`src/rtl/bitop_pkg.sv`:
```
// bitop_pkg: shared opcode definitions for the streaming bitwise accumulator.
// The operator encoding is 3 bits wide. Codes 0..5 are defined operators.
// Codes 6 and 7 are reserved: the datapath treats them as PASS and flags them.
package bitop_pkg;

  typedef enum logic [2:0] {
    OP_AND  = 3'd0,
    OP_OR   = 3'd1,
    OP_XOR  = 3'd2,
    OP_XNOR = 3'd3,
    OP_NOT  = 3'd4,
    OP_PASS = 3'd5
  } op_e;

  localparam logic [2:0] OP_RSVD6 = 3'd6;
  localparam logic [2:0] OP_RSVD7 = 3'd7;

  // True for the two opcodes that have no defined operator.
  function automatic logic is_rsvd(input logic [2:0] op);
    return (op == OP_RSVD6) || (op == OP_RSVD7);
  endfunction

endpackage

```
`src/rtl/bitop_alu.sv`:
```
// bitop_alu: purely combinational per-beat operator.
// It computes y = f(op, a, b), where a is the running accumulator and b is the
// incoming word. The rsvd output flags an undefined opcode. For such an opcode
// y falls back to PASS (y = b), so a bad code still yields a defined result.
module bitop_alu
  import bitop_pkg::*;
#(
  parameter int WIDTH = 8
) (
  input  logic [2:0]       op,
  input  logic [WIDTH-1:0] a,
  input  logic [WIDTH-1:0] b,
  output logic [WIDTH-1:0] y,
  output logic             rsvd
);

  // Operator select; NOT ignores b, reserved codes behave as PASS.
  always_comb begin
    y = b;
    case (op)
      OP_AND:  y = a & b;
      OP_OR:   y = a | b;
      OP_XOR:  y = a ^ b;
      OP_XNOR: y = ~(a ^ b);
      OP_NOT:  y = ~a;
      OP_PASS: y = b;
      default: y = b;
    endcase
  end

  assign rsvd = is_rsvd(op);

endmodule

```
`src/rtl/bitop_stream_acc.sv`:
```
// bitop_stream_acc: folds a valid/ready burst of WIDTH-bit words into a single
// result using a per-beat bitwise operator. The result is returned together
// with a saturating beat count, an overflow flag and a reserved-opcode flag.
//
// Optional build macro: BITOP_REDUCE_EN
//   When it is defined, the out_all1/out_all0/out_par reduction flags are
//   computed and registered with the result.
//   When it is undefined, these ports are tied to 0 and no reduction logic
//   is built.
//
// Flow control: in_ready = !out_valid || out_ready. Every beat, last or not,
// stalls while a result sits unconsumed. This keeps the burst state
// trivially consistent with the single output register.
module bitop_stream_acc
  import bitop_pkg::*;
#(
  parameter int WIDTH     = 8,
  parameter int MAX_BEATS = 255,
  localparam int CNT_W    = $clog2(MAX_BEATS + 1)
) (
  input  logic             clk,
  input  logic             rst_n,
  input  logic             in_valid,
  output logic             in_ready,
  input  logic [WIDTH-1:0] in_data,
  input  logic [2:0]       in_op,
  input  logic             in_last,
  output logic             out_valid,
  input  logic             out_ready,
  output logic [WIDTH-1:0] out_data,
  output logic [CNT_W-1:0] out_count,
  output logic             out_ovf,
  output logic             out_err,
  output logic             out_all1,
  output logic             out_all0,
  output logic             out_par
);

  localparam logic ST_IDLE = 1'b0;
  localparam logic ST_ACC  = 1'b1;

  localparam logic [CNT_W-1:0] CNT_MAX = CNT_W'(MAX_BEATS);
  localparam logic [CNT_W-1:0] CNT_ONE = CNT_W'(1);

  // Open-burst state
  logic             state_reg;
  logic [WIDTH-1:0] acc_reg;
  logic [CNT_W-1:0] cnt_reg;
  logic             ovf_reg;
  logic             err_reg;

  // Post-update values for the beat being accepted this cycle
  logic [WIDTH-1:0] acc_next;
  logic [CNT_W-1:0] cnt_next;
  logic             ovf_next;
  logic             err_next;
  logic             cnt_at_max;

  // Output register
  logic             valid_reg;
  logic [WIDTH-1:0] data_reg;
  logic [CNT_W-1:0] count_reg;
  logic             ovf_out_reg;
  logic             err_out_reg;

  logic [WIDTH-1:0] alu_y;
  logic             alu_rsvd;
  logic             accept;
  logic             publish;

  assign in_ready = !valid_reg || out_ready;
  assign accept   = in_valid && in_ready;
  assign publish  = accept && in_last;

  bitop_alu #(
    .WIDTH (WIDTH)
  ) u_alu (
    .op   (in_op),
    .a    (acc_reg),
    .b    (in_data),
    .y    (alu_y),
    .rsvd (alu_rsvd)
  );

  assign cnt_at_max = (cnt_reg == CNT_MAX);

  // The first beat of a burst loads the word as-is. Later beats fold the word
  // through the ALU, count with saturation and accumulate the sticky flags.
  always_comb begin
    acc_next = alu_y;
    cnt_next = cnt_reg;
    ovf_next = ovf_reg;
    err_next = err_reg | alu_rsvd;
    if (state_reg == ST_IDLE) begin
      acc_next = in_data;
      cnt_next = CNT_ONE;
      ovf_next = 1'b0;
      err_next = alu_rsvd;
    end else begin
      cnt_next = cnt_at_max ? cnt_reg : (cnt_reg + CNT_ONE);
      ovf_next = ovf_reg | cnt_at_max;
    end
  end

  // Burst FSM and accumulator. A publishing beat clears the state so that
  // the next burst starts clean.
  always_ff @(posedge clk or negedge rst_n) begin
    if (!rst_n) begin
      state_reg <= ST_IDLE;
      acc_reg   <= '0;
      cnt_reg   <= '0;
      ovf_reg   <= 1'b0;
      err_reg   <= 1'b0;
    end else if (accept) begin
      if (in_last) begin
        state_reg <= ST_IDLE;
        acc_reg   <= '0;
        cnt_reg   <= '0;
        ovf_reg   <= 1'b0;
        err_reg   <= 1'b0;
      end else begin
        state_reg <= ST_ACC;
        acc_reg   <= acc_next;
        cnt_reg   <= cnt_next;
        ovf_reg   <= ovf_next;
        err_reg   <= err_next;
      end
    end
  end

  // Output register. It loads on publish and drops valid once the result is
  // taken with no replacement. It holds while the consumer stalls.
  always_ff @(posedge clk or negedge rst_n) begin
    if (!rst_n) begin
      valid_reg   <= 1'b0;
      data_reg    <= '0;
      count_reg   <= '0;
      ovf_out_reg <= 1'b0;
      err_out_reg <= 1'b0;
    end else if (publish) begin
      valid_reg   <= 1'b1;
      data_reg    <= acc_next;
      count_reg   <= cnt_next;
      ovf_out_reg <= ovf_next;
      err_out_reg <= err_next;
    end else if (out_ready) begin
      valid_reg   <= 1'b0;
    end
  end

  assign out_valid = valid_reg;
  assign out_data  = data_reg;
  assign out_count = count_reg;
  assign out_ovf   = ovf_out_reg;
  assign out_err   = err_out_reg;

`ifdef BITOP_REDUCE_EN
  logic all1_reg;
  logic all0_reg;
  logic par_reg;

  // The reduction flags are taken from the word being published, so they stay
  // aligned with out_data.
  always_ff @(posedge clk or negedge rst_n) begin
    if (!rst_n) begin
      all1_reg <= 1'b0;
      all0_reg <= 1'b0;
      par_reg  <= 1'b0;
    end else if (publish) begin
      all1_reg <= &acc_next;
      all0_reg <= ~|acc_next;
      par_reg  <= ^acc_next;
    end
  end

  assign out_all1 = all1_reg;
  assign out_all0 = all0_reg;
  assign out_par  = par_reg;
`else
  assign out_all1 = 1'b0;
  assign out_all0 = 1'b0;
  assign out_par  = 1'b0;
`endif

endmodule
```
`config.mk`:
```
export PLATFORM = ihp-sg13g2
export DESIGN_NAME = bitop_stream_acc
export DESIGN_NICKNAME = d
export VERILOG_FILES = /design/src/rtl/bitop_pkg.sv /design/src/rtl/bitop_alu.sv /design/src/rtl/bitop_stream_acc.sv
export SDC_FILE = /design/constraint.sdc
export NUM_CORES = 1
export LEC_CHECK = 0
export ABC_CLOCK_PERIOD_IN_PS = 1900
export BUFFER_PORTS_ARGS = -buffer_cell sg13g2_buf_2
export CAP_MARGIN = 20
export CORE_MARGIN = 18
export CORE_UTILIZATION = 24
export CTS_BUF_LIST = sg13g2_buf_8 sg13g2_buf_16
export CTS_CLUSTER_SIZE = 8
export DETAILED_ROUTE_END_ITERATION = 7
export PLACE_DENSITY = 0.46
export SLEW_MARGIN = 20
export SYNTH_ARGS = -nofsm -noshare
export SYNTH_HDL_FRONTEND = slang
export SYNTH_SLANG_ARGS = --single-unit
```
`constraint.sdc`:
```
create_clock -name clk -period 1.9 [get_ports clk]
set_clock_uncertainty 0.15 [all_clocks]
set_input_delay 0.19 -clock clk [delete_from_list [all_inputs] [get_ports clk]]
set_output_delay 0.19 -clock clk [all_outputs]
set_load 0.01 [all_outputs]
```
# --- After elaboration in Yosys (flattened, before gate mapping) ---
# Cells that the tools add are included.
totals:
  inputBits: 16
  latchBits: 0
  output_inout_bits: 23
  ram_bits: 0
  romBits: 0
  memories: 0
  reg_bits: 38
classes:
  n_eq_ne: 7
  n_lt_le_gt_ge: 0
  n_reduce_logical: 7
  multipliers: 0
  muxes: 13
  n_bitwise: 7
  shifts: 0
  add_sub_neg: 1
  n_div: 0
ops:
  columns: ["op", "count"]
  rows:
  - ["8-bit two-way mux", 5]
  - ["8-bit case mux with 5 select lines", 1]
  - ["8-bit NOT", 2]
  - ["3-bit equality test, second input constant", 3]
  - ["8-bit by 1-bit adder with 8-bit output, second input constant", 1]
  - ["8-bit AND", 1]
  - ["8-bit equality test, second input constant", 1]
  - ["8-bit OR", 1]
  - ["8-bit bitwise XOR", 1]
  - ["1-bit two-way mux", 7]
  - ["3-bit by 2-bit equality test with 1-bit output, second input constant", 2]
  - ["3-bit by 1-bit equality test with 1-bit output, second input constant", 1]
  - ["3-bit zero test", 1]
  - ["1-bit logical AND", 2]
  - ["1-bit logical OR", 2]
  - ["1-bit OR", 2]
  - ["2-bit nonzero test", 1]
  - ["1-bit zero test", 1]

# --- Logic depth before layout (Yosys ltp) ---
# Gate-level depths: netlist (run 1).
logic_depth:
  ltp_word: 5
  depth_mapped: 7

# --- Hierarchy ---
# From an unflattened synthesis (run 1), not the netlist that was laid out.
hier_totals:
  hier_cells: 325
  area_unflattened_um2: 4548.3
by_module_without_submodules:
  columns: ["module", "cells_per_inst", "instances", "seq_area_each_um2", "area_each_um2"]
  rows:
  - ["bitop_stream_acc", 192, 1, 1861.6, 3278.5]
  - ["bitop_alu", 133, 1, 0.0, 1269.8]

# --- Worst setup path before layout (run 1) ---
# OpenSTA, ideal clock, no wires.
synth_path:
  path_type: "register to register"
  startpoint: "reg cnt_reg[6]"
  endpoint: "reg count_reg[1] (netlist: out_count[1])"
  arrival_time_ns: 0.866
  synth_period_minus_slack_ns: 1.144
  path_stages_with_launch: 6
  required_time_ns: 1.622
  path_slack_ns: 0.756
  path_cell_list: "dfrbpq_1 > and2_1 > nand4_1 > nor2b_1 > o21ai_1 > o21ai_1"
synth_via:
  elab_chain_cells: 3
synth_rtl:
  columns: ["item", "line_no", "text"]
  rows:
  - ["start: declaration", "bitop_stream_acc.sv:48", "logic [CNT_W-1:0] cnt_reg;"]
  - ["start signal: assignment", "bitop_stream_acc.sv:124", "cnt_reg <= cnt_next;"]
  - ["8-bit equality test", "bitop_stream_acc.sv:85", "assign cnt_at_max = (cnt_reg == CNT_MAX);"]
  - ["8-bit two-way mux", "bitop_stream_acc.sv:100", "cnt_next = cnt_at_max ? cnt_reg : (cnt_reg + CNT_ONE);"]
  - ["8-bit two-way mux", "bitop_stream_acc.sv:94", "if (state_reg == ST_IDLE) begin"]
  - ["end signal: assignment", "bitop_stream_acc.sv:143", "count_reg <= cnt_next;"]
  - ["end: declaration", "bitop_stream_acc.sv:62", "logic [CNT_W-1:0] count_reg;"]
# Every way passes these cells.
# A chain may end at the register's enable or synchronous reset.

# --- Worst setup path after layout (run 1) ---
layout_path:
  startpoint: "reg cnt_reg[6]"
  endpoint: "reg cnt_reg[0]"
layout_via:
  elab_chain_cells: 4
layout_rtl:
  columns: ["item", "line_no", "text"]
  rows:
  - ["8-bit equality test", "bitop_stream_acc.sv:85", null]
  - ["8-bit two-way mux", "bitop_stream_acc.sv:100", null]
  - ["8-bit two-way mux", "bitop_stream_acc.sv:94", null]
  - ["8-bit two-way mux", "bitop_stream_acc.sv:115", "if (in_last) begin"]
# Every way passes these cells.

==> results of run 1 <==
cell type report:
cell class / count / area [sq um] / share of cell area
clock buffers: 9 / 212 / 0.0450
tie cells: 3 / 21.8 / 0.00461
clock inverters: 2 / 10.9 / 0.00231
inverters: 13 / 70.8 / 0.0150
repair buffers: 60 / 503 / 0.106
flip-flops and latches: 38 / 1860 / 0.394
multi-input cells: 200 / 2040 / 0.432
power breakdown:
part           internal (uW)  switching (uW)
registers               1210            57.5
clock network            350             209
logic                    140             172
total                   1700             439
layer usage:
metal   track usage  vias up  share of wire
Metal1            -     1103              -
Metal2        0.110      930           0.52
Metal3       0.0706       18           0.46
Metal4            0        0          0.017
Metal5            0        -              0
cell families after synthesis:
family | count (synthesis) | synth area share
AO/OA/AOI/OAI | 88 | 0.213
XOR/XNOR | 10 | 0.0348
buffers and inverters | 32 | 0.0627
flip-flops | 38 | 0.446
multiplexers | 1 | 0.00435
other | 1 | 0.00174
AND/OR/NAND/NOR | 101 | 0.237
worst max-delay path: stages (launching register included):
cell,delay (ps)
dfrbpq_1,230
and2_1,130
nand4_1,260
nor2b_1,320
nor3_1,150
o21ai_1,110
cell usage in the layout (no fill, tap or decap), types with 3 or more instances in the layout:
cell type / synthesis / layout
o21ai_1: 51 / 51
nor2_1: 5 / 5
and2_1: 7 / 7
buf_8: 0 / 9
dfrbpq_1: 38 / 38
and4_1: 9 / 9
nand3b_1: 9 / 9
buf_2: 8 / 37
nand2_1: 29 / 29
nor3_1: 18 / 18
a21o_1: 11 / 11
a22oi_1: 3 / 3
inv_1: 13 / 15
buf_1: 10 / 23
and3_1: 9 / 9
tielo: 1 / 3
nand2b_1: 6 / 6
a21oi_1: 15 / 15
xnor2_1: 8 / 8
a221oi_1: 8 / 8
worst paths after layout:
check	from	endpoint	slack, ps	depth (start not counted)
hold / removal	rst_n	acc_reg[3]	80	1
max in group asynchronous	rst_n	out_count[7]	940	3
setup / recovery	cnt_reg[6]	cnt_reg[0]	420	5
min in group clk	in_last	err_reg	80	2
setup reg to reg	cnt_reg[6]	cnt_reg[0]	420	5
hold reg to reg	out_ovf	out_ovf	130	2
stage by stage:
| stage | setup WS [ps] | instance area [sq um] | total power [uW] | utilization |
|---|---|---|---|---|
| CTS | 408 | 4720 | 2170 | 0.279 |
| global route | 250 | 4720 | 2240 | 0.279 |
| floorplan | 756 | 4180 | 1470 | - |
| detailed placement | 424 | 4500 | 1600 | 0.266 |
| global placement | 467 | 4500 | 1600 | 0.266 |
| finish | 417 | 4720 | 2140 | 0.279 |
==> results by group, run 1 <==
Status
  – Status: finished clean

Timing
  – Min Tclk post-route: 1480 ps
  – Rel. slew slack: 0.871
  – Pins over their fanout limit: 0
  – Fin Setup TNS: 0 ps
  – RSZ-0062 raised after global routing: no
  – Worst-margin pin slew: 323 ps
  – Fin crit share: 0.780
  – Final setup vio count: 0
  – Slew Limit Fails: 0
  – Final Hold Viols: 0
  – Max frequency: 675 MHz
  – Worst hold slack: 78.8 ps

Placed design
  – Placed cells: 314
  – HPWL Detailed: 6760 um
  – Number of buffers added on ports: 35
  – Placer Congestion: 0.468

Worst setup path
  – Crit path kind: flop to flop
  – Worst EP required: 1790 ps
  – Crit. End Element: flop
  – CP arrival: 1370 ps
  – CP Max Fanout: 6
  – Startpoint types: flop

Die
  – Die width: 168 um
  – Cell Rows: 34
  – Die height: 168 um
  – Initial Utilization: 0.247
  – # IOs: 39
  – Die Area: 0.0282 sq mm
  – Tapcells: 0
  – Core area: 0.0169 sq mm

Clock network
  – CTS Buffer Depth: 2
  – # resized after CTS: 0
  – Post-CTS Hold Buffers: 0
  – Htree depth: 3
  – Worst-path clk slew: 30 ps
  – Root Buffer: buf_8
  – CTS Buf Count: 9
  – Clock Sinks: 38
  – TritonCTS clock tree: built
  – Postcts setup bufs: 0
  – Clk Latency, worst-skew pair: 170 ps

Global route
  – Grt total ovfl: 0
  – Global-route wire length before repair: 14100 um
  – Vias in the first global route: 2156
  – Initial antenna violation count: 0
  – Gr usage total: 0.0441
  – Largest net degree at the start of global routing: 9

Synthesis
  – Synth cell types: 28
  – Area leader, netlist: dfrbpq_1
  – Top cells by area in the synthesized netlist: dfrbpq_1 (45%), o21ai_1 (11%), nand2_1 (5.0%)
  – Most common cell in the netlist: o21ai_1
  – Syn avg cell area: 15.4 sq um
  – Synth top area share: 0.446
  – Synth top cells by count: o21ai_1 (51), dfrbpq_1 (38), nand2_1 (29)
  – Ys Warns: 1
  – Register area share after synthesis: 0.446
  – Post-synth top flop: dfrbpq_1
  – Post-synthesis register bit count: 38
  – Synth Instances: 271
  – Post-Synthesis Cell Area: 0.00417 sq mm

Worst hold path
  – Worst hold path class: input port to asynchronous set/reset pin

Detailed routing
  – Final WL: 8760 um
  – Initial DRC count: 36
  – Routed vias/inst: 6.31
  – WL Metal3: 4030 um
  – TritonRoute pass-1 iters: 4
  – DRC errors left: 0
  – Wire length on Metal2: 4580 um
  – Routed len/inst: 27.0 um
  – Post-route ant nets: 0
  – DR WL Metal4: 152 um
  – Total number of vias: 2051

Power
  – Lkg Pwr: 0.774 uW
  – Power per cell area: 454 mW/mm^2
  – VDD IR max: 3.23 mV

Cells and area
  – Nets: 341
  – Layout Cells excl Fill: 325
  – Ant diodes: 0
  – Area delta synth->final: 13.2%
  – Filler cell count: 1186
  – Share of cells above drive strength 1: 0.154

Run
  – Max-cap viol count: 0
Note: power is estimated with default switching activity, not from simulation.
==> inputs of run 2 (changes only) <==
Settings changed: ABC_AREA from default to 1, ABC_CLOCK_PERIOD_IN_PS 1900 to 1290, PLACE_DENSITY 0.46 to 0.47.
Clock period 1.9 ns to 1.29 ns, I/O delays scaled along.
==> run 2 against run 1 <==
Net effect: sequential power increased by 43%; routed wire length grew 0.19%; first-iteration DRC count is 47% higher; cell count rose by 24%; final area grew 4.8%; die area decreased by 0.58%; via count up 2.6%; power rose by 45%; hold slack worse by 51 ps.
==> results by group, run 2 <==
Synthesis
  – XOR/XNOR Fraction of Synth Area: 0.0386
  – Area fraction in compound gates after synthesis: 0.0285
  – Post-Synthesis Cell Area: 0.00414 sq mm
  – Post-synth top flop: dfrbpq_1
  – Top cells by area in the synthesized netlist: dfrbpq_1 (45%), nand2_1 (29%), nor2_1 (3.9%)
  – Ys Warns: 1
  – Syn avg cell area: 12.6 sq um
  – Combinational family with the most area after synthesis: simple AND/OR/NAND/NOR gates
  – Synth cell types: 20
  – Synth top cells by count: nand2_1 (168), dfrbpq_1 (38), inv_1 (23)
  – Synth top area share: 0.450
  – Area leader, netlist: dfrbpq_1
  – Post-synthesis mux area share: 0.00438
  – Synth Instances: 329
  – Most common cell in the netlist: nand2_1
  – Register area share after synthesis: 0.450
  – Post-synthesis simple-gate area fraction: 0.421
  – Post-synthesis register bit count: 38

Worst setup path
  – Crit path kind: flop to flop
  – Crit. End Element: flop
  – CP cell instances: nand3_1, nor3_2, nand2_1, nor2_1, nor2_1, nor2_1, nand2_1, nand2_1
  – CP Max Fanout: 4
  – Startpoint types: flop
  – Worst EP required: 1190 ps
  – Slowest cell on crit path: dfrbpq_2
  – Largest stage delay, worst path: 200 ps
  – CP arrival: 1080 ps

Die
  – # IOs: 39
  – Cell Rows: 34
  – Die height: 167 um
  – Tapcells: 0
  – Core area: 0.0168 sq mm
  – Die Area: 0.0280 sq mm
  – Initial Utilization: 0.246
  – Die width: 167 um

Clock network
  – Clk Latency, worst-skew pair: 170 ps
  – # resized after CTS: 0
  – TritonCTS clock tree: built
  – Htree depth: 3
  – Root Buffer: buf_8
  – CTS Buffer Depth: 2
  – Post-CTS Hold Buffers: 0
  – Worst-path clk slew: 30 ps
  – Clock Sinks: 38
  – Postcts setup bufs: 0
  – CTS Buf Count: 9

Power
  – VDD IR max: 27.4 mV
  – Power per cell area: 628 mW/mm^2
  – Lkg Pwr: 0.754 uW

Placed design
  – Number of buffers added on ports: 35
  – Placer Congestion: 0.471
  – HPWL Detailed: 6840 um

Status
  – Status: finished clean

Timing
  – Slew Limit Fails: 0
  – Fin Setup TNS: 0 ps
  – Fin crit share: 0.910
  – Final setup vio count: 0
  – Rel. slew slack: 0.862
  – Min Tclk post-route: 1170 ps
  – Max frequency: 852 MHz
  – Pins over their fanout limit: 0
  – RSZ-0062 raised after global routing: no
  – Worst hold slack: 28.3 ps
  – Final Hold Viols: 0
  – Worst-margin pin slew: 346 ps

Cells and area
  – Most common cell after layout, fill and taps aside: nand2_1
  – Share of cells above drive strength 1: 0.151
  – Ant diodes: 0
  – Commonest cells after routing, fill and taps aside: nand2_1 (165), buf_2 (40), dfrbpq_1 (36)
  – Filler cell count: 1194
  – Area delta synth->final: 19.5%
  – Nets: 420

Global route
  – Vias in the first global route: 2210
  – Gr usage total: 0.0453
  – Global-route wire length before repair: 14000 um
  – Grt total ovfl: 0
  – Largest net degree at the start of global routing: 9
  – Initial antenna violation count: 0

Detailed routing
  – DRC errors left: 0
  – Initial DRC count: 53
  – Post-route ant nets: 0
  – Routed len/inst: 21.7 um
  – TritonRoute pass-1 iters: 6
  – Total number of vias: 2104
  – Routed vias/inst: 5.21
  – Final WL: 8780 um

Run
  – Max-cap viol count: 0

Worst hold path
  – Worst hold path class: input port to flop
run 2: cells by family (layout without fill, tap and decap cells):
family	Yosys count	count (layout)
other	1	3
AO/OA/AOI/OAI	13	13
AND/OR/NAND/NOR	228	228
XOR/XNOR	11	11
flip-flops	38	38
buffers and inverters	37	110
multiplexers	1	1
run 2: worst paths after layout:
path,startpoint,end,slack (ps),depth (start not counted)
worst max-delay path,cnt_reg[1],out_count[7],120,8
worst min-delay path,out_ready,out_valid,30,3
worst max register to register,cnt_reg[1],out_count[7],120,8
worst min register to register,out_data[2],out_data[2],140,2
max in group asynchronous,rst_n,out_data[0],580,2
min in group asynchronous,rst_n,state_reg,40,1
run 2: through the flow:
| stage | total power, uW | worst slack, ps | instance area (sq um) | cells | util |
|---|---|---|---|---|---|
| detailed placement | 2290 | 30.5 | 4700 | 393 | 0.279 |
| finish | 3110 | 116 | 4950 | 404 | 0.294 |
| floorplan | 2080 | 58.7 | 4150 | 331 | - |
| CTS | 3140 | 45.1 | 4920 | 404 | 0.292 |
| global route | 3260 | 10.2 | 4950 | 404 | 0.294 |
| global placement | 2290 | 44.6 | 4700 | 393 | 0.279 |
run 2: worst max-delay path: cells and delay by family, from the launching register on:
family,cells,cell delay (ps)
DFF,1,200
and+or+nand+nor,8,690
run 2: power by group:
group / internal (uW) / total [uW] / switching (uW)
clock network: 516 / 838 / 322
registers: 1760 / 1820 / 56.2
logic: 190 / 447 / 257
run 2: final cells by class:
cell class	instances	area, sq um	share of cell area
Multi-Input combinational cell	253	2050	0.414
Sequential cell	38	1870	0.377
Timing Repair Buffer	76	662	0.134
Clock buffer	9	212	0.0429
Inverter	23	125	0.0253
Tie cell	3	21.8	0.00440
Clock inverter	2	10.9	0.00220
run 2: metal layers:
layer   GRT usage  wire length (um)  up-vias
Metal1          -                 -     1178
Metal2      0.107              4770      914
Metal3     0.0771              3960       12
Metal4          0                44        0
Metal5          0                 0        -
==> inputs of run 3 (changes only) <==
Settings changed: BUFFER_PORTS_ARGS -buffer_cell sg13g2_buf_2 to default, CORE_UTILIZATION 24 to 56, DONT_BUFFER_PORTS from default to 1, PLACE_DENSITY 0.47 to 0.83.
==> run 3 against run 2 <==
Net effect: the flow now finishes with violations (fanout limit); routed wire length is 18% lower; first-iteration DRC count increased by 79%; sequential share of layout area increased by 3.3 points; utilization is 35 points higher; register-to-register slack worse by 90 ps; critical path type unchanged; highest routed layer unchanged.
==> results by group, run 3 (synthesized netlist as in run 2, its figures left out) <==
Die
  – # IOs: 39
  – Die Area: 0.0149 sq mm
  – Die width: 122 um
  – Tapcells: 0
  – Cell Rows: 22
  – Initial Utilization: 0.582
  – Core area: 0.00711 sq mm
  – Die height: 122 um

Placed design
  – HPWL Detailed: 5510 um
  – Number of buffers added on ports: 0
  – Post-Place Setup Slack: 51.6 ps
  – Placer Congestion: 0.481

Clock network
  – CTS Buffer Depth: 2
  – Clk Latency, worst-skew pair: 170 ps
  – Worst-path clk slew: 30 ps
  – CTS Buf Count: 9
  – Clock Sinks: 38
  – Htree depth: 3
  – TritonCTS clock tree: built
  – Root Buffer: buf_8

Detailed routing
  – Initial DRC count: 95
  – Total number of vias: 2008
  – Routed len/inst: 20.3 um
  – Routed vias/inst: 5.67
  – Post-route ant nets: 0
  – DRC errors left: 0
  – Final WL: 7200 um
  – TritonRoute pass-1 iters: 4

Power
  – VDD IR max: 6.14 mV
  – Sw power: 578 uW
  – Net Sw Frac: 0.193
  – Lkg Pwr: 0.182 uW
  – Clock share of power: 0.271
  – Sequential power share: 0.618
  – Power per cell area: 659 mW/mm^2
  – Internal: 2420 uW
  – Comb power frac: 0.111

Global route
  – Global Route Metal3 Usage: 0.114
  – Gr usage total: 0.0713
  – Initial antenna violation count: 0
  – Metal2 Usage GRT: 0.179
  – Grt peak-use layer: Metal2
  – Grt total ovfl: 0
  – Largest net degree at the start of global routing: 39
  – GR Util Metal4: 0
  – Global-route wire length before repair: 11800 um
  – Vias in the first global route: 1996

Cells and area
  – Most common cell after layout, fill and taps aside: nand2_1
  – Share of cells above drive strength 1: 0.0706
  – Nets: 370
  – Area delta synth->final: 9.82%
  – Commonest cells after routing, fill and taps aside: nand2_1 (168), dfrbpq_1 (37), inv_1 (25)
  – Ant diodes: 0

Worst setup path
  – Setup slack, reg-to-reg: 30 ps
  – Worst EP required: 1190 ps
  – Crit path kind: flop to flop
  – FF-to-FF Start: cnt_reg[2]
  – Crit. End Element: flop
  – CP Max Fanout: 5
  – Startpoint types: flop
  – Reg2reg end: cnt_reg[2]
  – CP arrival: 1160 ps
  – Reg2Reg Depth: 7

Timing
  – Rel. slew slack: 0.883
  – Final Hold Viols: 0
  – Worst hold slack: 15.7 ps
  – Fin Setup TNS: 0 ps
  – Worst-margin pin slew: 292 ps
  – Final setup vio count: 0
  – Worst setup margin: 27.8 ps
  – Slew Limit Fails: 0
  – Pins over their fanout limit: 1
  – Max frequency: 792 MHz
  – Min Tclk post-route: 1260 ps
  – Fin crit share: 0.978

Run
  – Max-cap viol count: 0

Status
  – Status: complete, but fails checks
  – Failing checks: fanout limit

Worst hold path
  – Worst hold path class: input port to asynchronous set/reset pin
[run 3: changes by cell type in the layout (fill, tap and decap cells not counted), sizes merged]
cell         before  now
dlygate4sd3       0    1
buf              85   34
[run 3: power by group through the flow]
stage / sequential, uW / clock [uW] / combinational, uW
final: 1850 / 812 / 332
after global routing: 1860 / 866 / 385
after CTS: 1850 / 824 / 309
after detailed placement: 1870 / 0 / 305
after global placement: 1870 / 0 / 294
after floorplan: 1840 / 0 / 242
[run 3: how the worst max path moves through the flow]
stage,endpoint,slack [ps],startpoint
after detailed placement,cnt_reg[2],50,cnt_reg[1]
after global placement,cnt_reg[7],120,cnt_reg[1]
after CTS,cnt_reg[2],20,cnt_reg[1]
after floorplan,cnt_reg[3],60,cnt_reg[0]
after global routing,cnt_reg[2],-80,cnt_reg[2]
final,cnt_reg[2],30,cnt_reg[2]
[run 3: repair_timing]
| item | 4_1_cts | 5_1_grt |
|---|---|---|
| setup buffers | 0 | 2 |
| setup endpoints to repair | 0 | 16 |
| hold endpoints to repair | 40 | 38 |
| hold buffers | 1 | 1 |
| gates resized for setup | 0 | 8 |
[run 3: final cells by class]
class / count / area, sq um
Clock buffer: 9 / 212
Fill cell: 381 / 2560
Multi-Input combinational cell: 253 / 2040
Sequential cell: 38 / 1860
Timing Repair Buffer: 26 / 267
Inverter: 23 / 125
Tie cell: 3 / 21.8
Clock inverter: 2 / 10.9
[run 3: layer usage]
layer / wire (um) / vias to the layer above
Metal2: 3830 / 891
Metal5: 0 / -
Metal4: 181 / 0
Metal1: - / 1081
Metal3: 3190 / 36
[run 3: metrics by stage]
step	area [sq um]	instances	total power, uW	util
after global routing	4550	354	3120	0.640
after floorplan	4150	331	2080	-
after global placement	4230	339	2160	0.595
after detailed placement	4230	339	2170	0.595
after CTS	4470	351	2990	0.629
final	4550	354	3000	0.640
[run 3: critical path, cell delays in order, from the launching register on]
cell	delay, ps
dfrbpq_1	190
nand3_1	140
nor3_2	140
nand4_1	170
buf_2	140
nand2_1	50
nand3_1	100
nand2_1	60
